<file path="src/rtl/hilo_muldiv_if.sv">
// hilo_muldiv_if: request/response bundle between the execute stage and the
// HI/LO multiply/divide unit.
//   start, alucontrol, srca, srcb : operation request (master -> slave)
//   busy, done                     : iterative-op status (slave -> master)
//   hi, lo, result                 : architectural HI/LO and MFHI/MFLO read path
interface hilo_muldiv_if #(
    parameter int WIDTH = 32
);
    logic             start;
    logic [4:0]       alucontrol;
    logic [WIDTH-1:0] srca;
    logic [WIDTH-1:0] srcb;
    logic             busy;
    logic             done;
    logic [WIDTH-1:0] hi;
    logic [WIDTH-1:0] lo;
    logic [WIDTH-1:0] result;

    modport master (
        output start, alucontrol, srca, srcb,
        input  busy, done, hi, lo, result
    );

    modport slave (
        input  start, alucontrol, srca, srcb,
        output busy, done, hi, lo, result
    );
endinterface

</file>
<file path="src/rtl/hilo_muldiv.sv">
// hilo_muldiv: multi-cycle multiply/divide unit owning the HI/LO pair.
//   clk      : rising-edge clock
//   reset_n  : asynchronous active-low reset (clears FSM, HI, LO)
//   bus      : hilo_muldiv_if.slave
//              start/alucontrol/srca/srcb in; busy/done/hi/lo/result out
// MULT/MULTU use a one-bit-per-cycle shift-add, DIV/DIVU a restoring
// divider, both on operand magnitudes with sign fix-up on the last edge.
// Optional build macro: HILO_FAST_MULT_EN -- multiplies complete in a
// single cycle through a combinational multiplier; divide stays iterative.
module hilo_muldiv #(
    parameter int WIDTH = 32
) (
    input  logic          clk,
    input  logic          reset_n,
    hilo_muldiv_if.slave  bus
);
    localparam int            CW   = $clog2(WIDTH);
    localparam logic [CW-1:0] LAST = CW'(WIDTH - 1);

    localparam logic [4:0] OP_MULTU = 5'b00111;
    localparam logic [4:0] OP_MULT  = 5'b01000;
    localparam logic [4:0] OP_DIV   = 5'b01111;
    localparam logic [4:0] OP_DIVU  = 5'b10000;
    localparam logic [4:0] OP_MTHI  = 5'b10001;
    localparam logic [4:0] OP_MTLO  = 5'b10010;
    localparam logic [4:0] OP_MFHI  = 5'b11010;
    localparam logic [4:0] OP_MFLO  = 5'b11011;

    typedef enum logic { IDLE, RUN } state_t;

    state_t             state;
    logic [CW-1:0]      cnt;
    logic               busy_q, done_q;
    logic [WIDTH-1:0]   hi_q, lo_q;

    // operation context latched at acceptance
    logic               is_div_q;
    logic               neg_q;      // negate product / quotient
    logic               neg_r;      // negate remainder (dividend sign)
    logic               dz;         // divide by zero
    logic [WIDTH-1:0]   a_lat;

    // multiply datapath
    logic [2*WIDTH-1:0] mcand, prod;
    logic [WIDTH-1:0]   mplier;

    // divide datapath: quo shifts the dividend out as quotient bits shift in
    logic [WIDTH-1:0]   rem, quo, dvsr;

    // ---------------- operand decode ----------------
    logic             is_mul, is_signed, neg_a, neg_b;
    logic [WIDTH-1:0] mag_a, mag_b;

    always_comb begin
        is_mul    = (bus.alucontrol == OP_MULT) || (bus.alucontrol == OP_MULTU);
        is_signed = (bus.alucontrol == OP_MULT) || (bus.alucontrol == OP_DIV);
        neg_a     = is_signed & bus.srca[WIDTH-1];
        neg_b     = is_signed & bus.srcb[WIDTH-1];
        mag_a     = neg_a ? -bus.srca : bus.srca;
        mag_b     = neg_b ? -bus.srcb : bus.srcb;
    end

    logic [2*WIDTH-1:0] fast_prod;
`ifdef HILO_FAST_MULT_EN
    logic [2*WIDTH-1:0] fast_mag;
    always_comb begin
        fast_mag  = {{WIDTH{1'b0}}, mag_a} * {{WIDTH{1'b0}}, mag_b};
        fast_prod = (neg_a ^ neg_b) ? -fast_mag : fast_mag;
    end
    localparam bit FAST_MULT = 1'b1;
`else
    assign fast_prod = '0;
    localparam bit FAST_MULT = 1'b0;
`endif

    // ---------------- one iteration step ----------------
    logic [2*WIDTH-1:0] prod_nxt, prod_fin;
    logic [WIDTH:0]     sh;
    logic               ge;
    logic [WIDTH-1:0]   rem_nxt, quo_nxt, rem_fin, quo_fin;

    always_comb begin
        prod_nxt = mplier[0] ? (prod + mcand) : prod;
        prod_fin = neg_q ? -prod_nxt : prod_nxt;

        // shifted partial remainder is < 2*dvsr, so the W-bit subtract is exact
        sh       = {rem, quo[WIDTH-1]};
        ge       = (sh >= {1'b0, dvsr});
        rem_nxt  = ge ? (sh[WIDTH-1:0] - dvsr) : sh[WIDTH-1:0];
        quo_nxt  = {quo[WIDTH-2:0], ge};
        rem_fin  = neg_r ? -rem_nxt : rem_nxt;
        quo_fin  = neg_q ? -quo_nxt : quo_nxt;
    end

    // ---------------- FSM + HI/LO ----------------
    always_ff @(posedge clk or negedge reset_n) begin
        if (!reset_n) begin
            state    <= IDLE;
            cnt      <= '0;
            busy_q   <= 1'b0;
            done_q   <= 1'b0;
            hi_q     <= '0;
            lo_q     <= '0;
            is_div_q <= 1'b0;
            neg_q    <= 1'b0;
            neg_r    <= 1'b0;
            dz       <= 1'b0;
            a_lat    <= '0;
            mcand    <= '0;
            prod     <= '0;
            mplier   <= '0;
            rem      <= '0;
            quo      <= '0;
            dvsr     <= '0;
        end else begin
            done_q <= 1'b0;
            case (state)
                IDLE: begin
                    if (bus.start) begin
                        case (bus.alucontrol)
                            OP_MTHI: hi_q <= bus.srca;
                            OP_MTLO: lo_q <= bus.srca;
                            OP_MULT, OP_MULTU, OP_DIV, OP_DIVU: begin
                                if (FAST_MULT && is_mul) begin
                                    hi_q   <= fast_prod[2*WIDTH-1:WIDTH];
                                    lo_q   <= fast_prod[WIDTH-1:0];
                                    done_q <= 1'b1;
                                end else begin
                                    state    <= RUN;
                                    busy_q   <= 1'b1;
                                    cnt      <= '0;
                                    is_div_q <= !is_mul;
                                    neg_q    <= neg_a ^ neg_b;
                                    neg_r    <= neg_a;
                                    dz       <= (bus.srcb == '0);
                                    a_lat    <= bus.srca;
                                    mcand    <= {{WIDTH{1'b0}}, mag_a};
                                    mplier   <= mag_b;
                                    prod     <= '0;
                                    rem      <= '0;
                                    quo      <= mag_a;
                                    dvsr     <= mag_b;
                                end
                            end
                            default: ;
                        endcase
                    end
                end
                RUN: begin
                    cnt    <= cnt + 1'b1;
                    mcand  <= mcand << 1;
                    mplier <= mplier >> 1;
                    prod   <= prod_nxt;
                    rem    <= rem_nxt;
                    quo    <= quo_nxt;
                    if (cnt == LAST) begin
                        state  <= IDLE;
                        busy_q <= 1'b0;
                        done_q <= 1'b1;
                        cnt    <= '0;
                        if (!is_div_q) begin
                            hi_q <= prod_fin[2*WIDTH-1:WIDTH];
                            lo_q <= prod_fin[WIDTH-1:0];
                        end else if (dz) begin
                            // divide by zero: HI keeps the dividend, LO all ones
                            hi_q <= a_lat;
                            lo_q <= '1;
                        end else begin
                            hi_q <= rem_fin;
                            lo_q <= quo_fin;
                        end
                    end
                end
                default: state <= IDLE;
            endcase
        end
    end

    assign bus.busy   = busy_q;
    assign bus.done   = done_q;
    assign bus.hi     = hi_q;
    assign bus.lo     = lo_q;
    assign bus.result = (bus.alucontrol == OP_MFHI) ? hi_q :
                        (bus.alucontrol == OP_MFLO) ? lo_q : '0;
endmodule

</file>
<file path="src/flat_wrapper.sv">
// flat-port wrapper written by rule: the top's interface ports become plain ports
module hilo_muldiv_flat 
#(
    parameter int WIDTH = 32
)
  (clk, reset_n, bus_start, bus_alucontrol, bus_srca, bus_srcb, bus_busy, bus_done, bus_hi, bus_lo, bus_result);
  hilo_muldiv_if #(.WIDTH(WIDTH)) bus_i ();
  input  logic clk;
  input  logic reset_n;
  input wire logic [$bits(bus_i.start)-1:0] bus_start;
  input wire logic [$bits(bus_i.alucontrol)-1:0] bus_alucontrol;
  input wire logic [$bits(bus_i.srca)-1:0] bus_srca;
  input wire logic [$bits(bus_i.srcb)-1:0] bus_srcb;
  output wire logic [$bits(bus_i.busy)-1:0] bus_busy;
  output wire logic [$bits(bus_i.done)-1:0] bus_done;
  output wire logic [$bits(bus_i.hi)-1:0] bus_hi;
  output wire logic [$bits(bus_i.lo)-1:0] bus_lo;
  output wire logic [$bits(bus_i.result)-1:0] bus_result;
  assign bus_i.start = bus_start;
  assign bus_i.alucontrol = bus_alucontrol;
  assign bus_i.srca = bus_srca;
  assign bus_i.srcb = bus_srcb;
  assign bus_busy = bus_i.busy;
  assign bus_done = bus_i.done;
  assign bus_hi = bus_i.hi;
  assign bus_lo = bus_i.lo;
  assign bus_result = bus_i.result;
  hilo_muldiv #(.WIDTH(WIDTH)) u_core (.clk(clk), .reset_n(reset_n), .bus(bus_i));
endmodule
</file>
<file path="config.mk">
export PLATFORM = asap7
export DESIGN_NAME = hilo_muldiv_flat
export DESIGN_NICKNAME = d
export VERILOG_FILES = /design/src/rtl/hilo_muldiv_if.sv /design/src/rtl/hilo_muldiv.sv /design/src/flat_wrapper.sv
export SDC_FILE = /design/constraint.sdc
export NUM_CORES = 1
export LEC_CHECK = 0
export ABC_AREA = 1
export BUFFER_PORTS_ARGS = -buffer_cell BUFx2_ASAP7_75t_R
export CAP_MARGIN = 25
export CORE_UTILIZATION = 40
export CORNER = TC
export CTS_CLUSTER_DIAMETER = 8
export DETAILED_ROUTE_END_ITERATION = 8
export GPL_TIMING_DRIVEN = 0
export SYNTH_ARGS = -nofsm -noshare
export SYNTH_HDL_FRONTEND = slang
export SYNTH_SLANG_ARGS = --single-unit
</file>
<file path="constraint.sdc">
# times in ps, capacitances in fF
create_clock -name clk -period 780 [get_ports clk]
set_input_delay 0 -clock clk [delete_from_list [all_inputs] [get_ports clk]]
set_output_delay 0 -clock clk [all_outputs]
set_load 10 [all_outputs]
</file>
# After elaboration in Yosys (flattened, before gate mapping)
# Cells that the tools add are included.
# word_totals
regBits,364
inputBits,72
# op_classes
n_addsub,8
order_cmp,1
n_eq_ne,14
mux,50
n_bitwise,4
n_reduce_logical,10
# op_table
operator,n
32-bit 2-to-1 mux,23
64-bit 2-to-1 mux,6
32-bit one-hot mux with 2 select lines,5
64-bit one-hot mux with 2 select lines,2
32-bit negation,4
64-bit adder,1
64-bit negation,1
33-bit by 32-bit >= comparator with 1-bit output,1
32-bit zero test,1
32-bit subtractor,1
5-bit equality test (second input constant),6
5-bit 2-to-1 mux,3
3-bit AND reduction,4
5-bit by 4-bit equality test with 1-bit output (second input constant),2
2-bit != test (second input constant),5
5-bit one-hot mux with 2 select lines,1
1-bit 2-to-1 mux,8
5-bit by 1-bit adder with 5-bit output (second input constant),1
5-bit by 3-bit equality test with 1-bit output (second input constant),1
1-bit one-hot mux with 2 select lines,2
4-bit OR reduction,1
1-bit AND,2
1-bit logical OR,2
2-bit AND reduction,1
3 further kinds,3

# Logic depth before layout (Yosys ltp)
# Gate-level depths: netlist of run 1.
# depth
depth_word,8
mapped_depth,25
ltp_nobuf,24

# Worst setup path before layout of run 1
# OpenSTA, ideal clock, no wires.
# synth_timing
path_type,reg-to-reg
start,register u_core.mcand[1]
end,register u_core.hi_q[8] (netlist: u_core.bus.hi[8])
setup_time_ps,22.0
t_arrival_ps,560.7
t_required_ps,758.0
setup_slack_ps,197.3
path_stages_with_launch,22
synth_period_minus_slack_ps,582.7
path_cell_list,DFFASRHQNx1 -> INVx1 -> FAx1 -> INVx1 -> NAND2x1 -> OAI21x1 -> XOR2x2 -> OAI21x1 -> NOR2x1 -> NAND2x2 -> NOR2x1 -> NAND2x1 -> NOR2x1 -> NAND3x1 -> NOR2x2 -> NAND3x1 -> OAI21x1 -> AND2x2 -> AO21x1 -> OAI21x1 -> NAND2x1 -> AOI21x1
# synth_via
elab_chain_cells,7
# synth_lines
element,line_no,rtl
from (decl),hilo_muldiv.sv:44,"logic [2*WIDTH-1:0] mcand, prod;"
from (signal assigned),hilo_muldiv.sv:137,"mcand <= {{WIDTH{1'b0}}, mag_a};"
from (signal assigned),hilo_muldiv.sv:151,mcand <= mcand << 1;
64-bit adder *,hilo_muldiv.sv:83,prod_nxt = mplier[0] ? (prod + mcand) : prod;
64-bit 2-to-1 mux *,hilo_muldiv.sv:83,
64-bit negation,hilo_muldiv.sv:84,prod_fin = neg_q ? -prod_nxt : prod_nxt;
64-bit 2-to-1 mux *,hilo_muldiv.sv:84,
32-bit 2-to-1 mux *,hilo_muldiv.sv:161,if (!is_div_q) begin
32-bit 2-to-1 mux *,hilo_muldiv.sv:156,if (cnt == LAST) begin
32-bit one-hot mux with 2 select lines *,hilo_muldiv.sv:117,case (state)
to (signal assigned),hilo_muldiv.sv:121,OP_MTHI: hi_q <= bus.srca;
to (signal assigned),hilo_muldiv.sv:162,hi_q <= prod_fin[2*WIDTH-1:WIDTH];
to (signal assigned),hilo_muldiv.sv:166,hi_q <= a_lat;
to (decl),hilo_muldiv.sv:34,"logic [WIDTH-1:0] hi_q, lo_q;"
# Every way passes the cells marked *; elsewhere a longest branch is shown, timed or not. The select of a mux whose other input is x is not followed.
# A chain may end at the register's enable or synchronous reset.

# Worst setup path in the final report of run 1
# layout_timing
start,register u_core.mcand[1]
end,register u_core.hi_q[10] (netlist: u_core.bus.hi[10])
# Same word-level chain as after synthesis.

==> reports/metrics.cfg, run 1 <==
[power_and_ir_drop]
ir_drop_uv = 3830
p_seq_frac = 0.167
leakagePower_nw = 466
power_density_nw_per_um2 = 10900
p_clk_frac = 0.101
p_switching_mw = 3.67
finalPower_mw = 6.77
combPwrFrac = 0.731
swShare = 0.541
intPower_mw = 3.11

[clock_network]
clk_pin_slew_ps = 14
cts_buffer_depth = 3
root_buffer = BUFx8
cts_tree = built
clk_latency_ps = 109
numCtsBuffers = 40
postCtsSetupRepairBufs = 0
clock-sinks = 364
cts_max_level = 2

[placed_design]
placed_area_um2 = 577
hpwlAfterDp_mm = 15.0
gp_congestion = 0.654
portBuffers = 169

[global_route]
grt_max_degree = 87
grt_pass1_vias = 38951
grt_pass1_wl_mm = 25.5
grt_usage = 0.143
grt.overflow.total = 0

[critical_path]
worst_ep_required_time_ps = 873
critPathLaunchType = flip-flop
end_kind = flip-flop
worstPathArrival_ps = 775
cp_slowest_stage_delay_ps = 79
slowest_stage = DFFASRHQNx1
worstPathMaxFanout = 5
crit_chain = INVx1 > FAx1 > INVx1 > NAND2x1 > OAI21x1 > XOR2x2 > OAI21x1 > NOR2x1 > NAND2x2 > NOR2x1 > NAND2x1 > NOR2x1 > NAND3x1 > NOR2x2 > NAND2x2 > NOR2x2 > AND2x4 > XOR2x1 > NAND2x1 > AOI21x1 > OAI21x1 > AOI21x1
critPathKind = flip-flop to flip-flop

[yosys]
synthTopCellsByArea = DFFASRHQNx1 26%, NOR2x1 9.2%, AOI21x1 8.6%, OAI21x1 8.3%, NAND2x1 7.0%
avgSynthCellArea_um2 = 0.122
synth_seq_cells = 364
yosys.area.top_type_share = 0.257
yosysUniqueCellTypes = 52
ys.flop_type = DFFASRHQNx1
synth_area_um2 = 537
ys_seq_area_frac = 0.257
yosysTopAreaCell = DFFASRHQNx1
yosysWarnings = 1
syn_inst = 4407
async_flop_share = 1.00

[finish]
final_core_util = 0.466
final_common_cell = BUFx2
antennaDiodeCount = 0
nets = 5404
syn_to_final_growth_pct = 15.6
drive_above_1_share = 0.281
mostFrequentLayoutCells = 658 x BUFx2, 601 x INVx1, 568 x NOR2x1
stdcell_area_um2 = 621
top_regs = u_core.mcand (64), u_core.prod (64)

[floorplanning]
die-area_um2 = 1490
die_h_um = 38.7
ioPinCount = 170
fp.dieW_um = 38.7
initial_core_util = 0.403
rows = 135
coreArea_um2 = 1330

[sta]
setup_violations = 0
max_freq_mhz = 1470
fin_tns_setup_ps = 0
clock_skew_ps = 17.4
slew_headroom = 0.208
period_share = 0.873
whs_ps = 7.03
fin_crit_ps = 681
hold_violations = 0
tightestPinTransition_ps = 253
rsz0062_at_grt = false
drv_slew = 0

[run]
cap_viol_max_count = 0

[drt]
drtIter0Drc = 820
drc = 0
post_drt_wl_per_cell_um = 3.20
drt_first_pass_iters = 6
dr_total_vias = 45130
drt_wl_total_mm = 18.2
vias_per_cell = 7.92
antenna_left = 0

[run_status]
outcome = complete, no violations

[min_path]
hold_class = input pin to asynchronous set/reset pin

==> cells in the mapped netlist (4+ instances only) <==
| cell type | n |
|---|---|
| AND2x2 | 161 |
| AND3x1 | 63 |
| AND4x1 | 13 |
| AND5x1 | 5 |
| AO21x1 | 239 |
| AO221x1 | 72 |
| AO22x1 | 65 |
| AO31x2 | 4 |
| AO32x1 | 38 |
| AOI21x1 | 395 |
| AOI22x1 | 36 |
| BUFx2 | 143 |
| BUFx3 | 15 |
| BUFx4f | 9 |
| BUFx6f | 12 |
| DFFASRHQNx1 | 364 |
| INVx1 | 601 |
| INVx2 | 34 |
| MAJx2 | 8 |
| NAND2x1 | 430 |
| NAND2x2 | 39 |
| NAND3x1 | 47 |
| NOR2x1 | 568 |
| NOR2x2 | 38 |
| NOR3x1 | 25 |
| OA21x2 | 133 |
| OA22x2 | 20 |
| OAI21x1 | 382 |
| OAI22x1 | 68 |
| OR2x2 | 15 |
| OR3x1 | 50 |
| OR4x1 | 5 |
| XNOR2x1 | 8 |
| XNOR2x2 | 66 |
| XOR2x1 | 11 |
| XOR2x2 | 191 |
==> through the flow <==
step	worst slack, ps	instances
2_1_floorplan	197	4770
3_3_place_gp	36.1	5277
3_5_place_dp	104	5281
4_1_cts	106	5697
5_1_grt	77.3	5698
6_report	98.7	5698
==> logic make-up (layout without fill, tap and decap cells) <==
| group | after synthesis | in the layout | share of synthesized area |
|---|---|---|---|
| AND/OR/NAND/NOR | 1471 | 1471 | 0.260 |
| other | 1 | 364 | 0.0000814 |
| flip-flops | 364 | 364 | 0.257 |
| buffers and inverters | 830 | 1420 | 0.0846 |
| AO/OA/AOI/OAI | 1455 | 1455 | 0.313 |
| XOR/XNOR | 276 | 276 | 0.0829 |
| adder cells (fa/ha/maj) | 10 | 10 | 0.00271 |
==> timing repair <==
action                    in CTS  in global routing
resized for setup              0                  0
hold buffers                 344                  1
hold endpoints to repair     393                  1
==> layout make-up <==
cell class,count,area [µm²]
timing repair buffer,518,39.3
buffer,192,17.0
clock buffer,46,13.0
sequential,364,138
inverter,638,28.5
tap,338,9.86
clock inverter,26,5.93
multi-input combinational,3212,354
tie,364,15.9
fill,7146,713
==> per-layer routing <==
layer	up-vias	global-route usage	wire length, µm
M7	-	0	0
M6	2	0	4
M5	12	0.0319	635
M4	362	0.0428	2290
M3	3301	0.294	8870
M2	25462	0.330	6410
M1	15991	-	-
==> critical path: cells and delay by family (launching register included) <==
kind	cells	cell delay (ps)
fa+ha+maj	1	57
flops	1	79
buf+inv	2	68
simple gates	12	280
xor+xnor	2	62
compound gates	5	115
==> power groups by stage <==
stage / Combinational (mW) / Sequential (mW) / Clock, mW
after global routing: 5.13 / 1.15 / 0.708
after detailed placement: 4.84 / 1.14 / 0
after floorplan: 4.09 / 1.08 / 0
after global placement: 4.83 / 1.14 / 0
final: 4.95 / 1.13 / 0.686
after CTS: 4.92 / 1.13 / 0.687
==> worst paths after layout <==
kind | to | start | cells after the start | slack, ps
min | u_core.cnt[1] | reset_n | 6 | 7
min reg2reg | u_core.bus.lo[13] | u_core.bus.lo[13] | 1 | 58
max reg2reg | u_core.bus.hi[10] | u_core.mcand[1] | 22 | 99
max | u_core.bus.hi[10] | u_core.mcand[1] | 22 | 99
max in group asynchronous | u_core.mcand[40] | reset_n | 8 | 483
min in group clk | u_core.a_lat[19] | bus_srca[19] | 7 | 7
(Power assumes the default switching activity.)
==> run 2: changes to the inputs <==
Settings changed: CAP_MARGIN 25 to 20, CORE_ASPECT_RATIO from default to 1.1.
==> reports/metrics.cfg, run 2 (synthesis gave the netlist of run 1 again) <==
[critical_path]
reg2reg_depth = 22  ; unchanged
regToRegStartpoint = u_core.mcand[1]
end_kind = flip-flop
worstPathMaxFanout = 5  ; unchanged
critPathLaunchType = flip-flop
r2r_slack_ps = 104  ; +5 ps
worstPathArrival_ps = 756  ; -19 ps
reg2reg_to = u_core.bus.hi[17]
critPathKind = flip-flop to flip-flop
worst_ep_required_time_ps = 860  ; -14 ps

[finish]
syn_to_final_growth_pct = 15.5  ; about the same
stdcell_area_um2 = 621  ; about the same
antennaDiodeCount = 0  ; unchanged
nets = 5398  ; -0.11%
mostFrequentLayoutCells = 650 x BUFx2, 601 x INVx1, 568 x NOR2x1
drive_above_1_share = 0.280  ; -0.000671
final_common_cell = BUFx2
final_core_util = 0.464  ; -0.00137
top_regs = u_core.mcand (64), u_core.prod (64)

[clock_network]
cts_buffer_depth = 3  ; unchanged
cts_tree = built
root_buffer = BUFx8
clock-sinks = 364  ; unchanged
numCtsBuffers = 40  ; unchanged
clk_latency_ps = 105  ; -4 ps
clk_pin_slew_ps = 14  ; about the same
postCtsSetupRepairBufs = 0  ; unchanged
cts-hold-fix-buffers = 339  ; -1.5%
cts_max_level = 2  ; unchanged

[drt]
drt_wl_total_mm = 18.0  ; -1.2%
vias_per_cell = 7.96  ; +0.49%
antenna_left = 0  ; unchanged
drt_first_pass_iters = 4  ; -2
drc = 0  ; unchanged
post_drt_wl_per_cell_um = 3.15  ; -1.4%
drtIter0Drc = 854  ; +4.1%
dr_total_vias = 45454  ; +0.72%

[sta]
slew_headroom = 0.329  ; +0.121
max_freq_mhz = 1480  ; +0.75%
hold_violations = 0  ; unchanged
setup_violations = 0  ; unchanged
period_share = 0.867  ; -0.00652
tightestPinTransition_ps = 215  ; -38.6 ps
fin_tns_setup_ps = 0  ; unchanged
whs_ps = 8.89  ; +1.86 ps
fin_crit_ps = 676  ; -5.09 ps
drv_slew = 0  ; unchanged
rsz0062_at_grt = false
clock_skew_ps = 14.1  ; -3.37 ps

[global_route]
grt.overflow.total = 0  ; unchanged
grt_pass1_wl_mm = 25.1  ; -1.5%
grt_max_degree = 80  ; -8.0%
grt_pass1_vias = 38689  ; -0.67%
grt_usage = 0.141  ; -0.00212

[min_path]
holdPathStages = 7
worst_hold_path.endpoint = u_core.a_lat[31]
hold_class = input pin to flip-flop
hold_start = bus_srca[31]

[floorplanning]
die-area_um2 = 1490  ; about the same
fp.dieW_um = 36.9  ; -4.4%
initial_core_util = 0.402  ; -0.000887
die_h_um = 40.4  ; +4.6%
ioPinCount = 170  ; unchanged
coreArea_um2 = 1340  ; +0.22%
rows = 142  ; +5.2%

[run_status]
outcome = complete, no violations

[placed_design]
hpwlAfterDp_mm = 14.8  ; -1.1%
placed_area_um2 = 578  ; about the same
gp_congestion = 0.664  ; +1.5%
portBuffers = 169  ; unchanged

[power_and_ir_drop]
power_density_nw_per_um2 = 10900  ; about the same
leakagePower_nw = 465  ; -0.24%
ir_drop_uv = 3590  ; -6.3%

[run]
cap_viol_max_count = 0  ; unchanged

-- run 2: cell types whose count changed in the layout (fill, tap and decap cells not counted), sizes merged --
| cell | previous run | this run |
|---|---|---|
| BUF | 756 | 749 |
| CKINVDC | 12 | 10 |
| INV | 652 | 656 |
-- run 2: worst max-delay path by stage --
| stage | to | slack [ps] | startpoint |
|---|---|---|---|
| 3_3_place_gp | u_core.mcand[49] | 46 | reset_n |
| 4_1_cts | u_core.bus.hi[20] | 109 | u_core.mcand[1] |
| 2_1_floorplan | u_core.bus.hi[8] | 197 | u_core.mcand[1] |
| 5_1_grt | u_core.bus.hi[20] | 80 | u_core.mcand[1] |
| 6_report | u_core.bus.hi[17] | 104 | u_core.mcand[1] |
| 3_5_place_dp | u_core.bus.hi[13] | 111 | u_core.mcand[1] |
-- run 2: metal layers --
| layer | GRT usage | routed length (µm) | vias to the layer above |
|---|---|---|---|
| M1 | - | - | 15977 |
| M2 | 0.326 | 6470 | 25764 |
| M3 | 0.291 | 8770 | 3341 |
| M4 | 0.0392 | 2110 | 366 |
| M5 | 0.0314 | 637 | 6 |
| M6 | 0 | 2 | 0 |
| M7 | 0 | 0 | - |
-- run 2: cell type report --
cell class	instances	area [µm²]
well taps	356	10.4
inverters	638	28.5
repair buffers	512	39.0
multi-input cells	3212	354
clock inverters	28	5.35
tie cells	364	15.9
flip-flops and latches	364	138
clock buffers	45	13.0
fillers	7157	717
plain buffers	192	17.0
-- run 2: per-stage QoR --
step / instances / setup slack [ps] / total power [mW]
2_1_floorplan: 4770 / 197 / 5.17
5_1_grt: 5711 / 79.7 / 6.97
4_1_cts: 5711 / 109 / 6.73
3_5_place_dp: 5299 / 111 / 5.99
3_3_place_gp: 5295 / 46.3 / 5.98
6_report: 5711 / 104 / 6.77
-- run 2: power by group --
part,switching [mW],leakage (nW),internal [mW]
logic,3.11,379,1.85
clock network,0.295,24.9,0.377
registers,0.263,61.0,0.870
-- run 2: critical path, stage by stage (launching register included) --
cell         delay, ps
DFFASRHQNx1         78
INVx1               30
FAx1                55
INVx1               37
NAND2x1             24
OAI21x1             25
NAND3x1             35
NAND2x1             21
XOR2x2              33
OAI21x1             24
INVx2               20
NAND2x1             23
NOR2x1              17
NAND3x1             28
INVx1               14
AND3x2              25
AOI21x1             35
INVx3               24
NAND3x1             25
OAI21x1             14
NOR2x1              19
OAI21x1             21
AOI21x1             18
